<file path="src/rtl/match_collector_if.sv">
// Signal bundle between the literal-scan collector, its requester, the
// table/comparator path and the hit consumer.
interface match_collector_if #(
    parameter int COLS_PER_ROW = 4,
    parameter int LIT_WIDTH    = 6,
    parameter int NUM_ROWS     = 64
);
    localparam int ROW_W = $clog2(NUM_ROWS);
    localparam int COL_W = (COLS_PER_ROW > 1) ? $clog2(COLS_PER_ROW) : 1;
    localparam int CNT_W = ROW_W + COL_W + 1;

    logic                    start;
    logic [LIT_WIDTH-1:0]    target_in;
    logic [ROW_W:0]          num_rows_in;
    logic                    busy;
    logic                    done;
    logic [ROW_W-1:0]        row_addr;
    logic [LIT_WIDTH-1:0]    target_literal;
    logic [COLS_PER_ROW-1:0] match_mask;
    // Hit stream: a hit transfers on a clock edge where hit_valid && hit_ready;
    // while hit_valid && !hit_ready, hit_row/hit_col hold and valid stays high.
    logic                    hit_valid;
    logic                    hit_ready;
    logic [ROW_W-1:0]        hit_row;
    logic [COL_W-1:0]        hit_col;
    logic [CNT_W-1:0]        hit_count;

    modport master (
        output start, target_in, num_rows_in, match_mask, hit_ready,
        input  busy, done, row_addr, target_literal, hit_valid, hit_row,
               hit_col, hit_count
    );

    modport slave (
        input  start, target_in, num_rows_in, match_mask, hit_ready,
        output busy, done, row_addr, target_literal, hit_valid, hit_row,
               hit_col, hit_count
    );
endinterface

</file>
<file path="src/rtl/match_collector.sv">
// Scans the clause-literal table row by row for one target literal and
// serializes every matching (row, col) as a hit on a valid/ready stream.
module match_collector #(
    parameter int COLS_PER_ROW = 4,
    parameter int LIT_WIDTH    = 6,
    parameter int NUM_ROWS     = 64
) (
    input  logic                 clk,
    input  logic                 rst_n,
    match_collector_if.slave     bus_io,
    output logic [2:0]           dbg_state_o
);
    localparam int ROW_W = $clog2(NUM_ROWS);
    localparam int COL_W = (COLS_PER_ROW > 1) ? $clog2(COLS_PER_ROW) : 1;
    localparam int CNT_W = ROW_W + COL_W + 1;
    localparam logic [ROW_W:0] MAX_ROWS = (ROW_W+1)'(NUM_ROWS);

    typedef enum logic [2:0] {
        S_IDLE  = 3'd0,
        S_FETCH = 3'd1,
        S_EVAL  = 3'd2,
        S_EMIT  = 3'd3,
        S_DONE  = 3'd4
    } state_e;

    state_e                  state_q, state_d;
    logic [LIT_WIDTH-1:0]    target_q, target_d;
    logic [ROW_W:0]          rows_q, rows_d;
    logic [ROW_W-1:0]        row_q, row_d;
    logic [COLS_PER_ROW-1:0] pend_q, pend_d;
    logic [CNT_W-1:0]        count_q, count_d;

    logic                    last_row;
    logic [COLS_PER_ROW-1:0] low_bit;
    logic [COL_W-1:0]        low_col;

    always_ff @(posedge clk or negedge rst_n) begin
        if (!rst_n) begin
            state_q  <= S_IDLE;
            target_q <= '0;
            rows_q   <= '0;
            row_q    <= '0;
            pend_q   <= '0;
            count_q  <= '0;
        end else begin
            state_q  <= state_d;
            target_q <= target_d;
            rows_q   <= rows_d;
            row_q    <= row_d;
            pend_q   <= pend_d;
            count_q  <= count_d;
        end
    end

    assign last_row = ({1'b0, row_q} == (rows_q - (ROW_W+1)'(1)));
    // Two's-complement trick isolates the lowest pending match.
    assign low_bit  = pend_q & (~pend_q + COLS_PER_ROW'(1));

    always_comb begin
        low_col = '0;
        for (int i = COLS_PER_ROW - 1; i >= 0; i--) begin
            if (pend_q[i]) low_col = COL_W'(i);
        end
    end

    always_comb begin
        state_d  = state_q;
        target_d = target_q;
        rows_d   = rows_q;
        row_d    = row_q;
        pend_d   = pend_q;
        count_d  = count_q;
        case (state_q)
            S_IDLE: begin
                if (bus_io.start) begin
                    target_d = bus_io.target_in;
                    rows_d   = (bus_io.num_rows_in > MAX_ROWS) ? MAX_ROWS
                                                               : bus_io.num_rows_in;
                    row_d    = '0;
                    pend_d   = '0;
                    count_d  = '0;
                    state_d  = (rows_d == '0) ? S_DONE : S_FETCH;
                end
            end
            S_FETCH: state_d = S_EVAL;
            S_EVAL: begin
                pend_d = bus_io.match_mask;
                if (bus_io.match_mask != '0) begin
                    state_d = S_EMIT;
                end else if (last_row) begin
                    state_d = S_DONE;
                end else begin
                    row_d   = row_q + ROW_W'(1);
                    state_d = S_FETCH;
                end
            end
            S_EMIT: begin
                if (bus_io.hit_ready) begin
                    pend_d  = pend_q & ~low_bit;
                    count_d = count_q + CNT_W'(1);
                    if (pend_d == '0) begin
                        if (last_row) begin
                            state_d = S_DONE;
                        end else begin
                            row_d   = row_q + ROW_W'(1);
                            state_d = S_FETCH;
                        end
                    end
                end
            end
            S_DONE:  state_d = S_IDLE;
            default: state_d = S_IDLE;
        endcase
    end

    assign bus_io.busy           = (state_q == S_FETCH) || (state_q == S_EVAL) ||
                                   (state_q == S_EMIT);
    assign bus_io.done           = (state_q == S_DONE);
    assign bus_io.row_addr       = row_q;
    assign bus_io.target_literal = target_q;
    assign bus_io.hit_valid      = (state_q == S_EMIT);
    assign bus_io.hit_row        = row_q;
    assign bus_io.hit_col        = low_col;
    assign bus_io.hit_count      = count_q;
    assign dbg_state_o           = state_q;
endmodule

</file>
<file path="src/flat_wrapper.sv">
// flat-port wrapper written by rule: the top's interface ports become plain ports
module match_collector_flat 
#(
    parameter int COLS_PER_ROW = 4,
    parameter int LIT_WIDTH    = 6,
    parameter int NUM_ROWS     = 64
)
  (clk, rst_n, dbg_state_o, bus_io_start, bus_io_target_in, bus_io_num_rows_in, bus_io_match_mask, bus_io_hit_ready, bus_io_busy, bus_io_done, bus_io_row_addr, bus_io_target_literal, bus_io_hit_valid, bus_io_hit_row, bus_io_hit_col, bus_io_hit_count);
  match_collector_if #(.COLS_PER_ROW(COLS_PER_ROW), .LIT_WIDTH(LIT_WIDTH), .NUM_ROWS(NUM_ROWS)) bus_io_i ();
  input  logic clk;
  input  logic rst_n;
  output logic [2:0] dbg_state_o;
  input wire logic [$bits(bus_io_i.start)-1:0] bus_io_start;
  input wire logic [$bits(bus_io_i.target_in)-1:0] bus_io_target_in;
  input wire logic [$bits(bus_io_i.num_rows_in)-1:0] bus_io_num_rows_in;
  input wire logic [$bits(bus_io_i.match_mask)-1:0] bus_io_match_mask;
  input wire logic [$bits(bus_io_i.hit_ready)-1:0] bus_io_hit_ready;
  output wire logic [$bits(bus_io_i.busy)-1:0] bus_io_busy;
  output wire logic [$bits(bus_io_i.done)-1:0] bus_io_done;
  output wire logic [$bits(bus_io_i.row_addr)-1:0] bus_io_row_addr;
  output wire logic [$bits(bus_io_i.target_literal)-1:0] bus_io_target_literal;
  output wire logic [$bits(bus_io_i.hit_valid)-1:0] bus_io_hit_valid;
  output wire logic [$bits(bus_io_i.hit_row)-1:0] bus_io_hit_row;
  output wire logic [$bits(bus_io_i.hit_col)-1:0] bus_io_hit_col;
  output wire logic [$bits(bus_io_i.hit_count)-1:0] bus_io_hit_count;
  assign bus_io_i.start = bus_io_start;
  assign bus_io_i.target_in = bus_io_target_in;
  assign bus_io_i.num_rows_in = bus_io_num_rows_in;
  assign bus_io_i.match_mask = bus_io_match_mask;
  assign bus_io_i.hit_ready = bus_io_hit_ready;
  assign bus_io_busy = bus_io_i.busy;
  assign bus_io_done = bus_io_i.done;
  assign bus_io_row_addr = bus_io_i.row_addr;
  assign bus_io_target_literal = bus_io_i.target_literal;
  assign bus_io_hit_valid = bus_io_i.hit_valid;
  assign bus_io_hit_row = bus_io_i.hit_row;
  assign bus_io_hit_col = bus_io_i.hit_col;
  assign bus_io_hit_count = bus_io_i.hit_count;
  match_collector #(.COLS_PER_ROW(COLS_PER_ROW), .LIT_WIDTH(LIT_WIDTH), .NUM_ROWS(NUM_ROWS)) u_core (.clk(clk), .rst_n(rst_n), .bus_io(bus_io_i), .dbg_state_o(dbg_state_o));
endmodule
</file>
<file path="config.mk">
export PLATFORM = ihp-sg13g2
export DESIGN_NAME = match_collector_flat
export DESIGN_NICKNAME = d
export VERILOG_FILES = /design/src/rtl/match_collector_if.sv /design/src/rtl/match_collector.sv /design/src/flat_wrapper.sv
export SDC_FILE = /design/constraint.sdc
export NUM_CORES = 1
export LEC_CHECK = 0
export BUFFER_PORTS_ARGS = -buffer_cell sg13g2_buf_4
export CAP_MARGIN = 20
export CORE_AREA = 22 22 132 124
export DETAILED_ROUTE_END_ITERATION = 10
export DIE_AREA = 0 0 154 146
export PLACE_DENSITY = 0.54
export SYNTH_ARGS = -nofsm -noshare
export SYNTH_HDL_FRONTEND = slang
export SYNTH_SLANG_ARGS = --single-unit
</file>
<file path="constraint.sdc">
create_clock -name clk -period 1.4 [get_ports clk]
set_input_delay 0.21 -clock clk [delete_from_list [all_inputs] [get_ports clk]]
set_output_delay 0.21 -clock clk [all_outputs]
set_load 0.01 [all_outputs]
</file>
[After elaboration in Yosys (flattened, before gate mapping)]
Index checks and enable logic that the tools add are counted.
Operators by class
  add/sub/neg operators: 4
  magnitude comparators: 1
  equality and inequality tests: 9
  muxes and demuxes: 24
  bitwise logic cells: 4
  reductions and logical operators: 13
Operator list (number)
  6-bit 2-to-1 mux: 5
  3-bit 2-to-1 mux: 6
  9-bit 2-to-1 mux: 2
  6-bit one-hot mux with 3 select lines: 1
  9-bit one-hot mux with 2 select lines: 1
  3-bit one-hot mux with 4 select lines: 1
  4-bit one-hot mux with 3 select lines: 1
  9-bit by 1-bit adder with 9-bit output, second input constant: 1
  3-bit AND reduction: 3
  4-bit AND: 2
  2-bit 2-to-1 mux: 4
  4-bit 2-to-1 mux: 2
  4-bit NOT: 2
  6-bit by 7-bit equality test with 1-bit output: 1
  7-bit > comparator, second input constant: 1
  7-bit logical NOT: 1
  7-bit 2-to-1 mux: 1
  7-bit by 1-bit subtractor with 7-bit output, second input constant: 1
  6-bit by 1-bit adder with 6-bit output, second input constant: 1
  3-bit by 2-bit equality test with 1-bit output, second input constant: 2
  2-bit inequality test, second input constant: 3
  5-bit AND reduction: 1
  4-bit by 1-bit adder with 4-bit output, second input constant: 1
  4-bit logical NOT: 1
  other kinds (9): 10
Storage, ports and cells
  register bits after elaboration: 35
  output and inout port bits: 35
  logic and storage cells: 61

[Logic depth before layout (Yosys ltp)]
Gate-level depths: netlist (run 1).
  depth after elaboration: 9
  mapped depth: 9

[Worst setup path after synthesis (run 1)]
Ideal clock, no wire load.
  kind: register to register
  start point: reg u_core.row_q[3] (netlist: u_core.bus_io.hit_row[3])
  end point: reg u_core.row_q[1] (netlist: u_core.bus_io.hit_row[1])
  library setup time: 127 ps
  data arrival time: 1073 ps
  required time: 1273 ps
  path slack: 200 ps
  stages on the path, launching flop included: 8
  buffers on the path: 1
  path through: dfrbpq_1 > xnor2_1 > mux2_1 > o21ai_1 > nand4_1 > buf_4 > a21o_1 > a22oi_1
On the way
  longest elaborated chain between the ends: 5
RTL lines
  start, declared: line match_collector.sv:29  | logic [ROW_W-1:0] row_q, row_d;
  start signal, assigned: line match_collector.sv:49  | row_q <= row_d;
  6-bit by 7-bit equality test with 1-bit output (*): line match_collector.sv:55  | assign last_row = ({1'b0, row_q} == (rows_q - (ROW_W+1)'(1)));
  6-bit 2-to-1 mux (*)
  6-bit 2-to-1 mux (2 in a row)
  6-bit one-hot mux with 3 select lines (*)
Mark *: on every way between the ends. The rest lies on a longest branch, timed or not. The select of a mux whose other input is x is not followed.
A chain may end at the register's enable or synchronous reset.

[Worst setup path in the final report (run 1)]
  start point: reg u_core.pend_q[2]
  end point: reg u_core.row_q[5] (netlist: u_core.bus_io.hit_row[5])
On the way
  longest elaborated chain between the ends: 8
RTL lines
  start, declared: line match_collector.sv:30  | logic [COLS_PER_ROW-1:0] pend_q, pend_d;
  start signal, assigned: line match_collector.sv:50  | pend_q <= pend_d;
  4-bit NOT: line match_collector.sv:57  | assign low_bit = pend_q & (~pend_q + COLS_PER_ROW'(1));
  4-bit by 1-bit adder with 4-bit output: line match_collector.sv:57
  4-bit AND: line match_collector.sv:57
  4-bit NOT: line match_collector.sv:99  | pend_d = pend_q & ~low_bit;
  4-bit AND (*): line match_collector.sv:99
  4-bit logical NOT (*): line match_collector.sv:101  | if (pend_d == '0) begin
  2-bit by 1-bit inequality test with 1-bit output (no source line) (*)
  5-bit AND reduction (no source line) (*)
Mark *: on every way between the ends. The rest lies on a longest branch, timed or not.

==> out/summary.md, run 1 <==
- **die outline area** 22500 um^2
- **worst flop-to-flop path endpoint** u_core.bus_io.hit_row[5]
- **number of max-fanout violations in the final report** 0
- **count of input and output buffers** 55
- **clock-pin slew on the worst setup and hold paths** 0.04 ns
- **Max-Cap Viols** 0
- **all-layer global routing usage** 0.0495
- **worst setup path category** flip-flop to flip-flop
- **power per cell area** 966 nW/um^2
- **number of ports placed on the die boundary** 56
- **post-route antenna net violation count** 0
- **multi-input combinational cell area** 1730 um^2
- **Std-Cell Rows** 26
- **Area Growth Syn to Fin** 25.6%
- **smallest hold slack** 0.162 ns
- **most common library cell in the layout ignoring fill and taps** buf_4
- **relative slew slack** 0.888
- **syn_nets** 247
- **final hold violations** 0
- **number of endpoints failing setup at the final stage** 0
- **setup repair after global routing missed its margin** false
- **Final Cell Area** 4620 um^2
- **Placed Cells incl. Taps** 286
- **leakage power** 409 nW
- **filler instances** 687
- **initial core utilization** 0.340
- **drc violations** 0
- **first-pass GRT wire length** 12300 um
- **number of distinct library cells after synthesis** 34
- **die height** 146 um
- **setup total negative slack** 0 ns
- **count of placed standard cells in the final layout, fillers left out** 300
- **worst r2r path cells** 6
- **area of placed instances** 4450 um^2
- **Avg Inst Size Synth** 16.3 um^2
- **maximum count of clock buffers along a single path** 2
- **vias in the first global route** 1852
- **clk sink count** 35
- **critical path data arrival time** 1.40 ns
- **fin crit period** 1.31 ns
- **number of antenna repair diodes** 0
- **launch point of the critical path** u_core.pend_q[2]
- **area inside the core boundary** 10800 um^2
- **fraction of layout instances using a drive strength above 1** 0.253
- **Initial DRC Count** 65
- **Post-CTS Setup Repair Bufs** 0
- **mean routed wirelength per cell** 26.7 um
- **total of flip-flops plus latches after synthesis** 35
- **sum of overflow across all layers after global routing** 0
- **source of the worst register-to-register timing path** u_core.pend_q[2]
- **aggregate routed wire length** 8000 um
- **number of nets in the layout** 318
- **WP data required** 1.49 ns
- **CP Capture Type** flip-flop
- **TritonCTS clock tree** done
- **Setup WS post-layout** 0.0908 ns
- **Final Max Tran Viols** 0
- **power consumption** 4.46 mW
- **count of vias placed by the detailed router** 1747
- **post-synthesis sequential area ratio** 0.466
- **Worst Hold Class** primary input to flip-flop
- **number of instances in the synthesized netlist** 226
- **Clock Latency Late Sink** 0.22 ns
- **CP max FO** 6
- **synth warn** 1
- **R2R Setup Slk** 0.09 ns
- **combined area of all synthesized cells** 3680 um^2
- **drt first pass iters** 4
- **clk root buf** buf_4
- **Post-Route Utilization** 0.427
- **Vias per Instance** 5.82
- **worst clock skew** 0.00344 ns
- **Main synth FF type** dfrbpq_1
- **most frequent cells in the layout** buf_4 (65), dfrbpq_1 (35), nor2_1 (23), o21ai_1 (18)
- **pre-CTS setup slack** 0.0760 ns
- **largest net degree at the start of global routing** 9
- **status** finished, final reports clean
- **critical path launch point type** flip-flop
- **DPL Wire Length** 6460 um
- **antenna violations before repair** 0
- **width of the chip** 154 um
- **last weighted congestion value of the routability-driven placer** 0.526
- **Worst Max-Slew Pin Slew** 0.282 ns
- **number of buffers created by CTS** 9
- **area used by sequential logic in the layout** 1710 um^2
- **IR drop worst, VDD** 0.0105 V
- **Tap Cells** 0
- **maximum clock frequency** 0.764 GHz
- **capturing instance or port of the critical path** u_core.bus_io.hit_row[5]
- **CTS H-tree depth** 3
- **crit share post-route** 0.935
final cells by class:
type / count / share of cell area
clock buffer: 9 / 0.0283
clock inverter: 5 / 0.00590
inverter: 13 / 0.0157
multi-input combinational: 164 / 0.374
sequential: 35 / 0.371
timing repair buffer: 74 / 0.205
power by group:
part	total [mW]	internal, mW	switching [mW]
logic	1.84	0.954	0.890
registers	2.13	1.88	0.250
clock network	0.483	0.246	0.237
total	4.46	3.08	1.38
metal layers:
layer / up-vias / track usage / routed length (um) / share of wire
Metal1: 955 / - / - / -
Metal2: 767 / 0.109 / 3990 / 0.50
Metal3: 25 / 0.0904 / 3910 / 0.49
Metal4: 0 / 0 / 95 / 0.012
Metal5: - / 0 / 0 / 0
critical path, stage by stage, from the launching register on:
cell      delay [ns]
dfrbpq_1        0.22
or3_1           0.17
a221oi_1        0.20
o21ai_1         0.21
nor4_1          0.21
a22oi_1         0.11
o21ai_1         0.06
flip-flops by register name, indices dropped and copies added (netlist names):
name / cells
u_core.bus_io.hit_count: 9
u_core.bus_io.hit_row: 6
u_core.bus_io.target_literal: 6
u_core.dbg_state_o: 3
u_core.pend_q: 4
u_core.rows_q: 7
repair_timing:
item	4_1_cts	5_1_grt
resized for setup	0	2
setup endpoints to repair	0	3
hold buffers	0	0
cells by family after synthesis:
kind of cell / Yosys count / share of synthesized area
AO/OA/AOI/OAI: 41 / 0.111
AND/OR/NAND/NOR: 100 / 0.257
flip-flops: 35 / 0.466
multiplexers: 10 / 0.0494
XOR/XNOR: 13 / 0.0513
buffers and inverters: 27 / 0.0642
worst min path at each step:
stage	cells after the start	startpoint	to
4_1_cts	3	bus_io_num_rows_in[5]	u_core.rows_q[5]
3_5_place_dp	2	u_core.bus_io.hit_count[0]	u_core.bus_io.hit_count[0]
2_1_floorplan	2	u_core.rows_q[4]	u_core.rows_q[4]
6_report	3	bus_io_num_rows_in[5]	u_core.rows_q[5]
5_1_grt	3	bus_io_num_rows_in[5]	u_core.rows_q[5]
3_3_place_gp	2	u_core.rows_q[4]	u_core.rows_q[4]
Yosys cell counts, types with 4 or more instances:
cell type  number  area [um^2]
mux2_1         10          181
a21o_1          4         50.8
a21oi_1         8         72.6
inv_1          12         65.3
nand2_1        15          109
and2_1          5         45.4
buf_1           7         50.8
or2_1           4         36.3
xor2_1          8          116
xnor2_1         5         72.6
o21ai_1        18          163
a22oi_1        10          108
nand2b_1       11         99.8
nor2_1         23          167
nor3_1          6         54.4
nand4_1         7         76.2
dfrbpq_1       35         1710
nand3_1         7         63.5
nor4_1          4         43.5
Power figures use the tool's default switching activity.
==> inputs of run 2 (changes only) <==
CELL_PAD_IN_SITES_DETAIL_PLACEMENT = 1   (was not set)
CELL_PAD_IN_SITES_GLOBAL_PLACEMENT = 2   (was not set)
CORE_AREA = 20 20 130 122   (was 22 22 132 124)
DIE_AREA = 0 0 150 142   (was 0 0 154 146)
PLACE_DENSITY = 0.79   (was 0.54)
clock period = 1.6 ns   (was 1.4 ns; I/O delays follow)
==> run 2 against run 1 <==
Net effect:
- setup slack improved by 0.063 ns
- count of clock-buffer cells in the layout is the same
- register-to-register slack improved by 0.06 ns
- wire length grew 1.6%
- via count rose by 1.2%
- critical path type unchanged
- highest routed layer unchanged
==> out/summary.md, run 2 (synthesis results as in run 1) <==
- **number of antenna repair diodes** 0, unchanged
- **number of buffers inserted by hold repair at cts** 0, unchanged
- **power consumption** 3.91 mW, -12%
- **worst setup path category** flip-flop to flip-flop
- **critical path launch point type** flip-flop
- **mean routed wirelength per cell** 27.4 um, +2.7%
- **count of placed standard cells in the final layout, fillers left out** 297, -1.0%
- **relative slew slack** 0.876, -0.0117
- **last weighted congestion value of the routability-driven placer** 0.524, -0.36%
- **dominant delay contributor by cell family on the critical path** multiplexers
- **worst r2r path cells** 7, +1
- **Tap Cells** 0, unchanged
- **maximum clock frequency** 0.691 GHz, -9.5%
- **number of buffers created by CTS** 9, unchanged
- **vias in the first global route** 1973, +6.5%
- **Metal4 wirelength from detailed routing** 75 um, -21%
- **launch point of the critical path** u_core.bus_io.hit_row[3]
- **leakage power** 382 nW, -6.6%
- **sum of overflow across all layers after global routing** 0, unchanged
- **TritonCTS clock tree** done
- **critical path buffer and inverter count** 1, +1
- **all-layer global routing usage** 0.0547, +0.00524
- **total number of cells along the worst setup path** 7, +1
- **worst clock skew** 0.00678 ns, +0.00334 ns
- **Area Growth Syn to Fin** 24.8%
- **Worst Max-Slew Pin Slew** 0.311 ns, +0.0293 ns
- **Metal3 global-route usage** 0.0921, +0.00164
- **Initial DRC Count** 78, +20%
- **Std-Cell Rows** 26, unchanged
- **number of max-fanout violations in the final report** 0, unchanged
- **clk root buf** buf_4
- **Metal3 Wirelength** 3880 um, -0.97%
- **Worst Hold Class** primary input to flip-flop
- **slowest stage cell, crit path** dfrbpq_1
- **maximum count of clock buffers along a single path** 2, unchanged
- **largest net degree at the start of global routing** 9, unchanged
- **aggregate routed wire length** 8130 um, +1.6%
- **number of flip-flops in the largest register** 9, unchanged
- **worst flop-to-flop path endpoint** u_core.bus_io.hit_row[0]
- **Post-CTS Setup Repair Bufs** 0, unchanged
- **post-route antenna net violation count** 0, unchanged
- **most frequent cells in the layout** buf_4 (64), dfrbpq_1 (35), nor2_1 (23), o21ai_1 (18), inv_1 (17)
- **width of the chip** 150 um, -2.6%
- **capturing instance or port of the critical path** u_core.bus_io.hit_row[0]
- **largest stage delay on the critical path** 0.28 ns, +0.06 ns
- **area inside the core boundary** 10800 um^2, -0.44%
- **first-pass GRT wire length** 12700 um, +3.8%
- **most common library cell in the layout ignoring fill and taps** buf_4
- **IR drop worst, VDD** 0.00968 V, -7.5%
- **drt first pass iters** 4, unchanged
- **setup repair after global routing missed its margin** false
- **clk sink count** 35, unchanged
- **die height** 142 um, -2.7%
- **CP Capture Type** flip-flop
- **Final Max Tran Viols** 0, unchanged
- **initial core utilization** 0.342, +0.00149
- **cell chain of the critical path** xnor2_1 > mux2_1 > o21ai_1 > nand4_1 > buf_1 > o21ai_1 > mux2_1
- **grt Metal2 use** 0.131, +0.0221
- **post-cts repair resize count** 0, unchanged
- **GRT Metal4 Usage** 0, unchanged
- **setup total negative slack** 0 ns, unchanged
- **crit share post-route** 0.904, -0.0310
- **most crowded layer after global routing** Metal2
- **Final Cell Area** 4590 um^2, -0.59%
- **Max-Cap Viols** 0, unchanged
- **status** finished, final reports clean
- **Placed Cells incl. Taps** 283, -1.0%
- **Clock Latency Late Sink** 0.23 ns, about the same
- **antenna violations before repair** 0, unchanged
- **count of input and output buffers** 55, unchanged
- **number of endpoints failing setup at the final stage** 0, unchanged
- **CP max FO** 8, +2
- **number of ports placed on the die boundary** 56, unchanged
- **Vias per Instance** 5.95, +2.2%
- **drc violations** 0, unchanged
- **source of the worst register-to-register timing path** u_core.bus_io.hit_row[3]
- **count of vias placed by the detailed router** 1768, +1.2%
- **die outline area** 21300 um^2, -5.3%
- **power per cell area** 852 nW/um^2, -12%
- **fraction of layout instances using a drive strength above 1** 0.256, +0.00256
- **area of placed instances** 4430 um^2, -0.45%
- **number of nets in the layout** 315, -0.94%
- **final hold violations** 0, unchanged
- **R2R Setup Slk** 0.15 ns, +0.06 ns
- **DPL Wire Length** 6560 um, +1.6%
- **clock-pin slew on the worst setup and hold paths** 0.04 ns, about the same
- **critical path data arrival time** 1.56 ns, +0.16 ns
- **CTS H-tree depth** 3, unchanged
- **Metal2 wire length** 4180 um, +4.8%
- **WP data required** 1.71 ns, +0.22 ns
- **fin crit period** 1.45 ns, +0.137 ns
run 2: per-stage QoR:
step                      setup WS (ns)  hold slack (ns)   util
after floorplan                   0.400            0.278      -
after global placement            0.235            0.300  0.412
after detailed placement          0.202            0.300  0.412
after CTS                         0.178            0.183  0.427
after global routing             0.0495            0.172  0.427
final                             0.153            0.192  0.427
run 2: worst min path at each step:
| stage | to | cells after the start | slack, ns | start |
|---|---|---|---|---|
| after floorplan | u_core.rows_q[4] | 2 | 0.28 | u_core.rows_q[4] |
| after global placement | u_core.bus_io.hit_count[0] | 2 | 0.30 | u_core.bus_io.hit_count[0] |
| after detailed placement | u_core.bus_io.hit_count[0] | 2 | 0.30 | u_core.bus_io.hit_count[0] |
| after CTS | u_core.rows_q[0] | 3 | 0.18 | bus_io_num_rows_in[0] |
| after global routing | u_core.bus_io.target_literal[4] | 2 | 0.17 | bus_io_target_in[4] |
| final | u_core.rows_q[0] | 3 | 0.19 | bus_io_num_rows_in[0] |
run 2: final cells by class:
type / count / area, um^2
Sequential cell: 35 / 1710
Clock buffer: 9 / 131
Inverter: 13 / 72.6
Timing Repair Buffer: 71 / 918
Fill cell: 768 / 6170
Multi-Input combinational cell: 164 / 1730
Clock inverter: 5 / 27.2
run 2: metal layers:
layer,part of all wire,up-vias
Metal1,-,951
Metal2,0.51,807
Metal4,0.0092,0
Metal3,0.48,10
Metal5,0,-
run 2: report_power, final:
part	internal, mW	total (mW)	switching [mW]
Clock	0.215	0.429	0.214
Combinational	0.826	1.58	0.756
Sequential	1.65	1.90	0.249
run 2: worst reg2reg max path: stages, from the launching register on:
cell,delay [ns]
dfrbpq_1,0.28
xnor2_1,0.17
mux2_1,0.19
o21ai_1,0.11
nand4_1,0.16
buf_1,0.19
o21ai_1,0.13
mux2_1,0.11
==> inputs of run 3 (changes only) <==
CORE_AREA = 22 22 138 130   (was 20 20 130 122)
DIE_AREA = 0 0 160 152   (was 0 0 150 142)
PLACE_DENSITY = 0.75   (was 0.79)
REMOVE_ABC_BUFFERS = 1   (was not set)
clock period = 1.25 ns   (was 1.6 ns; I/O delays follow)
==> run 3 against run 2 <==
Net effect:
- the run now ends with setup timing unresolved
- via count rose by 6.7%
- combinational power rose by 50%
- first-iteration DRC count decreased by 6.4%
- critical path depth is 1 higher
- die area grew 14%
- sequential power is 25% higher
- critical endpoint is now u_core.bus_io.hit_row[3]
- highest routed layer unchanged
==> out/summary.md, run 3 (synthesis results as in run 1) <==
- **R2R Setup Slk** -0.02 ns, -0.17 ns
- **Area Growth Syn to Fin** 32.8%
- **multi-input combinational cell area** 1770 um^2, +2.5%
- **aggregate routed wire length** 8750 um, +7.7%
- **fraction of layout instances using a drive strength above 1** 0.288, +0.0320
- **Net Sw Frac** 0.316, +0.00417
- **Post-Route Utilization** 0.399, -0.0280
- **cell depth of the worst hold path** 3, unchanged
- **all-layer global routing usage** 0.0490, -0.00574
- **largest stage delay on the critical path** 0.20 ns, -0.08 ns
- **antenna violations before repair** 0, unchanged
- **source of the worst register-to-register timing path** u_core.rows_q[0]
- **CP max FO** 8, unchanged
- **critical path launch point type** flip-flop
- **Final Max Tran Viols** 0, unchanged
- **mean routed wirelength per cell** 27.1 um, -0.96%
- **worst setup path category** flip-flop to flip-flop
- **area used by sequential logic in the layout** 1730 um^2, +0.85%
- **Metal2 wire length** 4540 um, +8.8%
- **worst flop-to-flop path endpoint** u_core.bus_io.hit_row[3]
- **Clock Latency Late Sink** 0.23 ns, about the same
- **relative slew slack** 0.857, -0.0191
- **number of buffers created by CTS** 9, unchanged
- **number of nets in the layout** 341, +8.3%
- **internal power** 3.62 mW, +35%
- **cell chain of the critical path** or3_1 > mux2_1 > o21ai_1 > nand4_1 > buf_4 > buf_1 > a21oi_2 > a21oi_1
- **clock-pin slew on the worst setup and hold paths** 0.04 ns, about the same
- **status** finished with violations
- **number of buffers inserted by hold repair at cts** 0, unchanged
- **HP Start** bus_io_num_rows_in[0]
- **Setup WS post-layout** -0.0157 ns, -0.169 ns
- **Worst Max-Slew Pin Slew** 0.359 ns, +0.0480 ns
- **combinational fraction of design power** 0.447, +0.042
- **number of max-fanout violations in the final report** 0, unchanged
- **number of endpoints failing setup at the final stage** 1, +1
- **number of antenna repair diodes** 0, unchanged
- **critical path buffer and inverter count** 2, +1
- **die outline area** 24300 um^2, +14%
- **fin crit period** 1.27 ns, -0.181 ns
- **filler instances** 869, +13%
- **DPL Wire Length** 6870 um, +4.8%
- **width of the chip** 160 um, +6.7%
- **largest net degree at the start of global routing** 9, unchanged
- **Sequential Power Share** 0.448, -0.037
- **setup repair after global routing missed its margin** true
- **Metal3 Wirelength** 4160 um, +7.4%
- **power dissipated by switching net loads** 1.67 mW, +37%
- **worst r2r path cells** 8, +1
- **final hold violations** 0, unchanged
- **power per cell area** 1090 nW/um^2, +27%
- **area of placed instances** 4580 um^2, +3.5%
- **CP Capture Type** flip-flop
- **leakage power** 464 nW, +22%
- **part of the total power dissipated in the clock network** 0.105, -0.005
- **crit share post-route** 1.01, +0.108
- **first-pass GRT wire length** 13500 um, +5.8%
- **number of flip-flops in the largest register** 9, unchanged
- **clk sink count** 35, unchanged
- **hold path endpoint** u_core.rows_q[0]
- **maximum count of clock buffers along a single path** 2, unchanged
- **WP data required** 1.35 ns, -0.36 ns
- **dominant delay contributor by cell family on the critical path** simple AND/OR/NAND/NOR gates
- **count of vias placed by the detailed router** 1886, +6.7%
- **TritonCTS clock tree** done
- **Initial DRC Count** 73, -6.4%
- **most common library cell in the layout ignoring fill and taps** buf_4
- **worst clock skew** 0.00389 ns, -0.00288 ns
- **number of ports placed on the die boundary** 56, unchanged
- **initial core utilization** 0.300, -0.0415
- **die height** 152 um, +7.0%
- **drc violations** 0, unchanged
- **Final Cell Area** 4880 um^2, +6.4%
- **Max-Cap Viols** 0, unchanged
- **IR drop worst, VDD** 0.00969 V, +0.14%
- **CTS H-tree depth** 3, unchanged
- **Metal4 wirelength from detailed routing** 48 um, -36%
- **clk root buf** buf_4
- **Worst Hold Class** primary input to flip-flop
- **violated checks** setup timing
- **Vias per Instance** 5.84, -1.9%
- **maximum clock frequency** 0.790 GHz, +14%
- **slowest stage cell, crit path** dfrbpq_2
- **sum of overflow across all layers after global routing** 0, unchanged
- **vias in the first global route** 2075, +5.2%
- **Std-Cell Rows** 28, +7.7%
- **critical path data arrival time** 1.37 ns, -0.19 ns
- **post-route antenna net violation count** 0, unchanged
- **most frequent cells in the layout** buf_4 (66), buf_1 (37), dfrbpq_1 (27), nor2_1 (22), o21ai_1 (18)
- **last weighted congestion value of the routability-driven placer** 0.520, -0.73%
- **drt first pass iters** 4, unchanged
- **area inside the core boundary** 12200 um^2, +14%
- **Tap Cells** 0, unchanged
- **count of input and output buffers** 55, unchanged
## run 3: worst max-delay path by stage
stage	start	end	cells after the start
3_5_place_dp	u_core.rows_q[3]	u_core.bus_io.hit_row[1]	7
4_1_cts	u_core.rows_q[1]	u_core.bus_io.hit_row[1]	7
3_3_place_gp	bus_io_match_mask[2]	u_core.bus_io.hit_row[5]	7
6_report	u_core.rows_q[0]	u_core.bus_io.hit_row[3]	8
2_1_floorplan	u_core.bus_io.hit_row[3]	u_core.bus_io.hit_row[0]	6
5_1_grt	u_core.pend_q[3]	u_core.bus_io.hit_row[3]	7
## run 3: routing by layer
layer | track usage | share of wire | vias up
Metal5 | 0 | 0 | -
Metal4 | 0 | 0.0055 | 0
Metal2 | 0.115 | 0.52 | 871
Metal1 | - | - | 998
Metal3 | 0.0840 | 0.48 | 17
## run 3: cell type report
cell class	instances	area share
sequential	35	0.354
clock inverter	5	0.00558
inverter	13	0.0149
multi-input combinational	164	0.362
clock buffer	9	0.0268
timing repair buffer	97	0.236
## run 3: what timing repair did
item	in CTS	in global routing
gates resized for setup	3	11
setup buffers	3	9
pin swaps	4	13
endpoints found under the hold margin	0	0
endpoints found under the setup margin	7	10
## run 3: through the flow
| step | hold slack [ns] | setup WS (ns) | std cells | setup TNS (ns) | power (mW) |
|---|---|---|---|---|---|
| 2_1_floorplan | 0.278 | -0.134 | 212 | -0.632 | 3.54 |
| 3_3_place_gp | 0.302 | 0.0255 | 298 | 0 | 4.61 |
| 3_5_place_dp | 0.308 | -0.0284 | 298 | -0.0729 | 4.65 |
| 4_1_cts | 0.131 | 0.000590 | 315 | 0 | 5.25 |
| 5_1_grt | 0.120 | -0.136 | 323 | -0.751 | 5.65 |
| 6_report | 0.138 | -0.0157 | 323 | -0.0157 | 5.30 |
## run 3: tightest hold or removal path, delay by kind of cell
kind | cells | cell delay [ns]
compound gates | 1 | 0.05
simple gates | 1 | 0.04
buf+inv | 1 | 0.06
## run 3: power by group through the flow
stage | registers, mW | clock network, mW | logic [mW]
5_1_grt | 2.42 | 0.619 | 2.61
3_3_place_gp | 2.38 | 0 | 2.24
4_1_cts | 2.36 | 0.572 | 2.31
3_5_place_dp | 2.38 | 0 | 2.27
6_report | 2.37 | 0.556 | 2.37
2_1_floorplan | 2.46 | 0 | 1.08
